$ cat config.mk
export PLATFORM = ihp-sg13g2
export DESIGN_NAME = register_file
export DESIGN_NICKNAME = d
export VERILOG_FILES = /design/src/rtl/risc_pkg.sv /design/src/rtl/reg_scoreboard.sv /design/src/rtl/register_file.sv
export SDC_FILE = /design/constraint.sdc
export NUM_CORES = 2
export LEC_CHECK = 0
export BUFFER_PORTS_ARGS = -buffer_cell sg13g2_buf_2
export CAP_MARGIN = 5
export CORE_AREA = 22 22 530 533
export CTS_CLUSTER_DIAMETER = 40
export DETAILED_ROUTE_END_ITERATION = 10
export DIE_AREA = 0 0 552 555
export REMOVE_ABC_BUFFERS = 1
export SLEW_MARGIN = 20
export SYNTH_ARGS = -nofsm -noshare
export SYNTH_HDL_FRONTEND = slang
export SYNTH_SLANG_ARGS = --single-unit
export TNS_END_PERCENT = 5
$ cat constraint.sdc
create_clock -name clk -period 2 [get_ports clk]
set_input_delay 0.4 -clock clk [delete_from_list [all_inputs] [get_ports clk]]
set_output_delay 0.4 -clock clk [all_outputs]
set_load 0.01 [all_outputs]
$ cat src/rtl/risc_pkg.sv
// Shared core parameters for the integer register file and its pending-write scoreboard.
package risc_pkg;

  localparam int DATA_W     = 32;
  localparam int REG_ADDR_W = 5;
  localparam int NUM_REGS   = 32;

  typedef logic [DATA_W-1:0]     data_t;
  typedef logic [REG_ADDR_W-1:0] reg_addr_t;
  typedef logic [NUM_REGS-1:0]   reg_mask_t;

  // Index 0 is hardwired to zero and is never written or marked pending.
  function automatic logic is_real_reg(input reg_addr_t addr);
    return addr != '0;
  endfunction

endpackage

$ cat src/rtl/reg_scoreboard.sv
// Pending-write scoreboard: one bit per register, set on issue, cleared on write-back.
// With REGFILE_BYPASS_EN a source being written back this cycle does not stall.
module reg_scoreboard
  import risc_pkg::*;
(
  input  logic                  clk,
  input  logic                  rst_n,
  input  logic                  issue_en,
  input  logic [REG_ADDR_W-1:0] issue_addr,
  input  logic                  wb_en,
  input  logic [REG_ADDR_W-1:0] wb_addr,
  input  logic [REG_ADDR_W-1:0] rs1_addr,
  input  logic [REG_ADDR_W-1:0] rs2_addr,
  output logic                  stall,
  output logic [NUM_REGS-1:0]   pending
);

  reg_mask_t pending_q;
  reg_mask_t pending_d;
  logic      rs1_hit;
  logic      rs2_hit;

  // Clear first, then set, so a same-cycle issue to the written register wins.
  always_comb begin
    pending_d = pending_q;
    if (wb_en) begin
      pending_d[wb_addr] = 1'b0;
    end
    if (issue_en && is_real_reg(issue_addr)) begin
      pending_d[issue_addr] = 1'b1;
    end
  end

  always_ff @(posedge clk or negedge rst_n) begin
    if (!rst_n) begin
      pending_q <= '0;
    end else begin
      pending_q <= pending_d;
    end
  end

`ifdef REGFILE_BYPASS_EN
  always_comb begin
    rs1_hit = pending_q[rs1_addr] & ~(wb_en && (wb_addr == rs1_addr));
    rs2_hit = pending_q[rs2_addr] & ~(wb_en && (wb_addr == rs2_addr));
  end
`else
  always_comb begin
    rs1_hit = pending_q[rs1_addr];
    rs2_hit = pending_q[rs2_addr];
  end
`endif

  assign stall   = rs1_hit | rs2_hit;
  assign pending = pending_q;

endmodule

$ cat src/rtl/register_file.sv
// 32x32 register file with combinational reads, pending-write scoreboard and stall output.
// Define REGFILE_BYPASS_EN to forward same-cycle write-back data to the read ports.
module register_file
  import risc_pkg::*;
(
  input  logic                  clk,
  input  logic                  rst_n,
  input  logic [REG_ADDR_W-1:0] rs1_addr,
  input  logic [REG_ADDR_W-1:0] rs2_addr,
  output logic [DATA_W-1:0]     rs1_data,
  output logic [DATA_W-1:0]     rs2_data,
  input  logic                  wb_en,
  input  logic [REG_ADDR_W-1:0] wb_addr,
  input  logic [DATA_W-1:0]     wb_data,
  input  logic                  issue_en,
  input  logic [REG_ADDR_W-1:0] issue_addr,
  output logic                  stall,
  output logic [NUM_REGS-1:0]   pending
);

  data_t regs_q [NUM_REGS];
  logic  wr_en_d;

  assign wr_en_d = wb_en && is_real_reg(wb_addr);

  always_ff @(posedge clk or negedge rst_n) begin
    if (!rst_n) begin
      for (int i = 0; i < NUM_REGS; i++) begin
        regs_q[i] <= '0;
      end
    end else if (wr_en_d) begin
      regs_q[wb_addr] <= wb_data;
    end
  end

  // Slot 0 is never written, but reads are still forced to zero explicitly.
  always_comb begin
    rs1_data = is_real_reg(rs1_addr) ? regs_q[rs1_addr] : '0;
    rs2_data = is_real_reg(rs2_addr) ? regs_q[rs2_addr] : '0;
`ifdef REGFILE_BYPASS_EN
    if (wr_en_d && (wb_addr == rs1_addr)) begin
      rs1_data = wb_data;
    end
    if (wr_en_d && (wb_addr == rs2_addr)) begin
      rs2_data = wb_data;
    end
`endif
  end

  reg_scoreboard u_scoreboard (
    .clk        (clk),
    .rst_n      (rst_n),
    .issue_en   (issue_en),
    .issue_addr (issue_addr),
    .wb_en      (wb_en),
    .wb_addr    (wb_addr),
    .rs1_addr   (rs1_addr),
    .rs2_addr   (rs2_addr),
    .stall      (stall),
    .pending    (pending)
  );

endmodule
; ---- Word-level counts from Yosys, hierarchy flattened
; Cells that the tools add are included.
[word_totals]
wordCells = 80
reg_bits = 1056
[op_classes]
n_reduce_logical = 9
bitwise_logic = 7
magnitude_cmp = 10
muxes = 21
[ops]
columns = operator, n
row1 = bitwise mux 1024 bit, 1
row2 = binary-select mux 32 bit (select 5 bit), 2
row3 = 2-to-1 mux 32 bit, 9
row4 = demux 32 bit (select 5 bit), 1
row5 = bitwise AND 32 bit, 1
row6 = NOT 32 bit, 1
row7 = OR 32 bit, 1
row8 = "< comparator 5 x 6 -> 1 bit, second input constant", 4
row9 = nonzero test 5 bit, 4
row10 = "greater-or-equal comparator 6 bit, second input constant", 3
row11 = NOT 5 -> 6 bit, 3
row12 = binary-select mux 1 bit (select 5 bit), 2
row13 = demux 1 bit (select 5 bit), 2
row14 = "greater-or-equal comparator 5 x 1 -> 1 bit, second input constant", 2
row15 = "< comparator 6 x 1 -> 1 bit, second input constant", 1
row16 = logical AND 1 bit, 5
row17 = 2-to-1 mux 1 bit, 4
row18 = OR 1 bit, 1

; ---- Logic depth before layout (Yosys ltp)
[logic_depth]
ltp_word = 9
mapped_depth = 8

; ---- Cells and area by module
; A second synthesis with hierarchy kept.
[unflattened]
cells_unflattened = 3819
area_unflattened_um2 = 103955.7
[by_module_without_submodules]
columns = mod, cells_each, area_each_um2, instances, seq_area_each_um2
row1 = register_file, 3638, 100495.7, 1, 48596.9
row2 = reg_scoreboard, 181, 3460.0, 1, 1567.6

; ---- Worst setup path after synthesis
; No wires, ideal clock.
[synth_timing]
path_type = input -> output
start = input port rs1_addr[2]
end = output port stall
cell_stages = 6
setup_slack_ns = 0.282
t_arrival_ns = 1.318
required_ns = 1.600
path_buffers = 3
cell_sequence = buf_8 -> buf_4 -> buf_4 -> mux4_1 -> mux4_1 -> or4_1
[synth_between]
elab_chain_cells = 3
[synth_lines]
columns = item, line_no
row1 = start: declaration, register_file.sv:8  ; input logic [REG_ADDR_W-1:0] rs1_addr,
row2 = binary-select mux 1 bit (select 5 bit), reg_scoreboard.sv:49  ; rs1_hit = pending_q[rs1_addr];
row3 = 2-to-1 mux 1 bit (not written as such), reg_scoreboard.sv:49
row4 = OR 1 bit, reg_scoreboard.sv:54  ; assign stall = rs1_hit | rs2_hit;
row5 = end: declaration, register_file.sv:17  ; output logic stall,
; No other way between the ends. The select of a mux whose other input is x is not followed.

; ---- Worst setup path in the final report
[layout_timing]
start = input port rs2_addr[2]
end = output port rs2_data[27]
[layout_between]
elab_chain_cells = 5
[layout_lines]
columns = item, line_no
row1 = start: declaration, register_file.sv:9  ; input logic [REG_ADDR_W-1:0] rs2_addr,
row2 = NOT 5 -> 6 bit (not written as such), register_file.sv:39  ; rs2_data = is_real_reg(rs2_addr) ? regs_q[rs2_addr] : '0;
row3 = binary-select mux 32 bit (select 5 bit), register_file.sv:39
row4 = 2-to-1 mux 32 bit (not written as such) (2 in a row), register_file.sv:39
row5 = 2-to-1 mux 32 bit *, register_file.sv:39
row6 = end: declaration, register_file.sv:11  ; output logic [DATA_W-1:0] rs2_data,
; Every way passes the cells marked *; elsewhere a longest branch is shown, timed or not. The select of a mux whose other input is x is not followed.

==> key figures <==
Finish
  • Layout cell share with drive strength beyond 1: 0.2445
  • Post-route insts no fill: 4769
  • Post-Layout Inst Area: 127200 sq um
  • # diodes: 0
  • Post-synthesis to final-layout area growth: 23.77%
  • Final Core Density: 0.4908
  • Nets: 4641
  • Most frequent cells in the layout: 1149 x mux2_1, 1009 x dfrbpq_1, 542 x mux4_1
  • Commonest non-fill, non-tap cell in the layout: mux2_1

Drt
  • 1st-pass router iterations: 5
  • DRC violations left: 0
  • Routed length per placed instance: 51.61 microns
  • Metal2 wire length: 120.9 mm
  • Count of routing violations after the opening detailed-route iteration: 1729
  • Routed vias/inst: 7.484
  • Metal4 wire length: 4.464 mm
  • Routed length on Metal3: 120.7 mm
  • Post-detailed-routing wire length: 246.1 mm
  • Antenna-violating nets left: 0
  • Vias: 35690

Clocking
  • Post-CTS clock slew at the launch and capture registers of the worst setup and hold paths: 0.02 ns
  • Num CTS Buffers: 267
  • TritonCTS clock tree: done
  • CTS Buffer Depth: 4
  • Root buffer selected by CTS: buf_16
  • Max H-tree Level: 5
  • Hold buffer count at cts: 0
  • Number of sinks driven by the clock tree: 1024
  • Clock insertion delay at the later pin of the skew report: 0.43 ns

GRT
  • Sum of overflow across all layers after global routing: 0
  • Largest net degree at the start of global routing: 17
  • Initial antenna violation count: 1
  • Global-route usage over all layers: 0.1011
  • First-pass GRT wire length: 348.5 mm
  • Number of global-route vias before repair: 38980

STA
  • Worst slack on hold paths: 0.1808 ns
  • Max-fanout violation count: 1
  • Setup repair after global routing missed its margin: yes
  • Number of hold violations in the final report: 0
  • Accumulated negative setup slack: 0 ns
  • Worst max-slew margin expressed relative to the limit: 0.8216
  • Number of endpoints failing setup at the final stage: 0
  • Achievable clock frequency: 0.5013 GHz
  • Share of the clock period used by the worst path: 0.9974
  • Worst-margin pin slew: 0.4473 ns
  • Number of max-slew violations in the final report: 0
  • Clock period minus worst slack: 1.995 ns
  • Worst-case clock skew: 0 ns

Worst setup path
  • Beginning of the critical path: rs2_addr[2]
  • Most prevalent standard cell on the critical path: buf_16
  • Maximum fanout count along the critical path: 8
  • Critical Path End Type: output pin
  • Path type of the worst setup path: input pin to output pin
  • Longest individual stage delay on the worst path: 0.21 ns
  • Worst R2R Setup Slack: 1.47 ns
  • Startpoint types: input pin
  • R2R depth: 2
  • Arr. time, crit path: 1.59 ns
  • Worst-path cell chain: buf_16, buf_16, buf_16, buf_1, buf_8, mux4_1, nand2b_1, o21ai_1, a221oi_1, buf_2, a21o_1, buf_2
  • Termination of the worst setup path: rs2_data[27]
  • Launching point of the worst reg2reg path: u_scoreboard.pending[19]$_DFF_PN0_
  • Reg-to-reg endpoint: u_scoreboard.pending[19]$_DFF_PN0_
  • Cell with the largest stage delay on the worst path: mux4_1
  • Required arrival time at the worst endpoint: 1.60 ns

Synth
  • Post-synthesis instance area: 102800 sq um
  • Number of different library cells in the post-synthesis netlist: 31
  • Syn_area_per_cell: 28.05 sq um
  • Flip-flop and latch count after synthesis: 1024
  • Sequential area share after synthesis: 0.4881
  • Number of instances in the synthesized netlist: 3664
  • Synth warnings: 1

Placed design
  • Hpwl dp: 182.2 mm
  • Placer congestion estimate: 0.4909
  • Count of placed standard cells including taps: 4295
  • Total placed instance area: 109800 sq um
  • Port Buffers: 152

Power
  • Portion of total power attributed to sequential cells: 0.456
  • Pint: 62.53 mW
  • Fraction of power spent switching nets: 0.1870
  • Leakage power: 9578 nW
  • Share of total power in combinational logic: 0.116
  • Psw: 14.39 mW
  • Power per unit of standard cell area: 604.8 nW/um^2
  • Peak supply drop: 13.79 mV
  • Clock group share of total power: 0.428

Outcome
  • Violations in the final reports: fanout limit
  • Run status: finished, violations left

Die
  • FP Rows: 135
  • Die area: 306400 sq um
  • Top-level port count: 153
  • Starting utilization of the core area: 0.3966
  • Area of the core: 259200 sq um
  • Die span in y: 555 microns
  • Die width: 552 microns
  • Tapcell Cnt: 0

Run
  • Maximum Capacitance Violations: 0

Hold path
  • Hold crit path type: input pin to register
-- sequential cells by signal, summed over array words and instances (netlist names) --
register	count
u_scoreboard.pending	32
regs_q	992
-- critical path: cells and delay by family --
kind | cells | cell delay, ns
buffers and inverters | 7 | 0.62
AOI/OAI and AO/OA | 3 | 0.27
muxes | 1 | 0.21
and+or+nand+nor | 1 | 0.09
-- through the flow --
| stage | power [mW] | setup slack (ns) |
|---|---|---|
| 2_1_floorplan | 39.91 | -0.4856 |
| 3_3_place_gp | 43.65 | -0.3401 |
| 3_5_place_dp | 43.80 | -0.3253 |
| 4_1_cts | 76.72 | -0.04335 |
| 5_1_grt | 78.72 | -0.1830 |
| 6_report | 76.93 | 0.005283 |
-- logic make-up after synthesis --
logic type             count (synthesis)  synth area share
AO/OA/AOI/OAI                        201           0.02099
buffers and inverters                526           0.06734
flip-flops                          1024            0.4881
multiplexers                        1699            0.4052
AND/OR/NAND/NOR                      214           0.01829
-- area by class of cell --
class / instances / area, sq um
inverter: 55 / 306.6
fill: 13200 / 132000
sequential: 1024 / 50190
clock inverter: 113 / 912.6
multi-input combinational: 2114 / 45810
clock buffer: 340 / 14730
timing repair buffer: 1123 / 15250
-- worst min-delay path by stage --
stage                                      start                           endpoint  slack (ns)  cells after the start
2_1_floorplan  u_scoreboard.pending[0]$_DFF_PN0_  u_scoreboard.pending[0]$_DFF_PN0_        0.30                      1
3_3_place_gp   u_scoreboard.pending[0]$_DFF_PN0_  u_scoreboard.pending[0]$_DFF_PN0_        0.31                      1
3_5_place_dp   u_scoreboard.pending[0]$_DFF_PN0_  u_scoreboard.pending[0]$_DFF_PN0_        0.31                      1
4_1_cts                              wb_data[17]            regs_q[945]$_DFFE_PN0P_        0.06                      2
5_1_grt                              wb_data[31]            regs_q[639]$_DFFE_PN0P_        0.07                      2
6_report                             wb_data[31]            regs_q[639]$_DFFE_PN0P_        0.18                      2
-- metal layers --
layer   global-route usage  part of all wire
Metal5                   0           0.00027
Metal4            0.001957             0.018
Metal2              0.2256              0.49
Metal3              0.1802              0.49
-- Yosys cell counts --
cell      instances  area, sq um
a21o_1           26        330.2
a21oi_1          17        154.2
a221oi_1         27        391.9
a22oi_1          52        564.1
and2_1            9        81.65
buf_1           155         1125
buf_16            3        136.1
buf_2            52        471.7
buf_4           140         2032
buf_8           121         2854
dfrbpq_1       1024        50160
inv_1            54        293.9
inv_2             1        7.258
mux2_1         1157        20990
mux4_1          542        20650
nand2_1          31        225.0
nand2_2           1        10.89
nand2b_1         20        181.4
nand3_1          10        90.72
nand3b_1          3        38.10
nand4_1           6        65.32
nor2_1           49        355.6
nor2_2           18        196.0
nor2b_1          25        226.8
nor3_1           26        235.9
nor3_2            2        32.66
nor4_1            2        21.77
o21ai_1          79        716.7
or2_1            10        90.72
or3_1             1        12.70
or4_1             1        14.52
-- power groups by stage --
stage	sequential [mW]	combinational [mW]	clock, mW
final	35.1	8.95	32.9
after floorplan	34.4	5.51	0
after detailed placement	35.2	8.65	0
after global routing	35.4	9.56	33.8
after global placement	35.1	8.57	0
after CTS	35.0	8.85	32.9
-- what timing repair did --
action | in CTS | in global routing
pin swaps | 26 | 25
endpoints found under the setup margin | 65 | 60
resized for setup | 109 | 75
setup buffers | 15 | 8
Power figures use the tool's default switching activity.
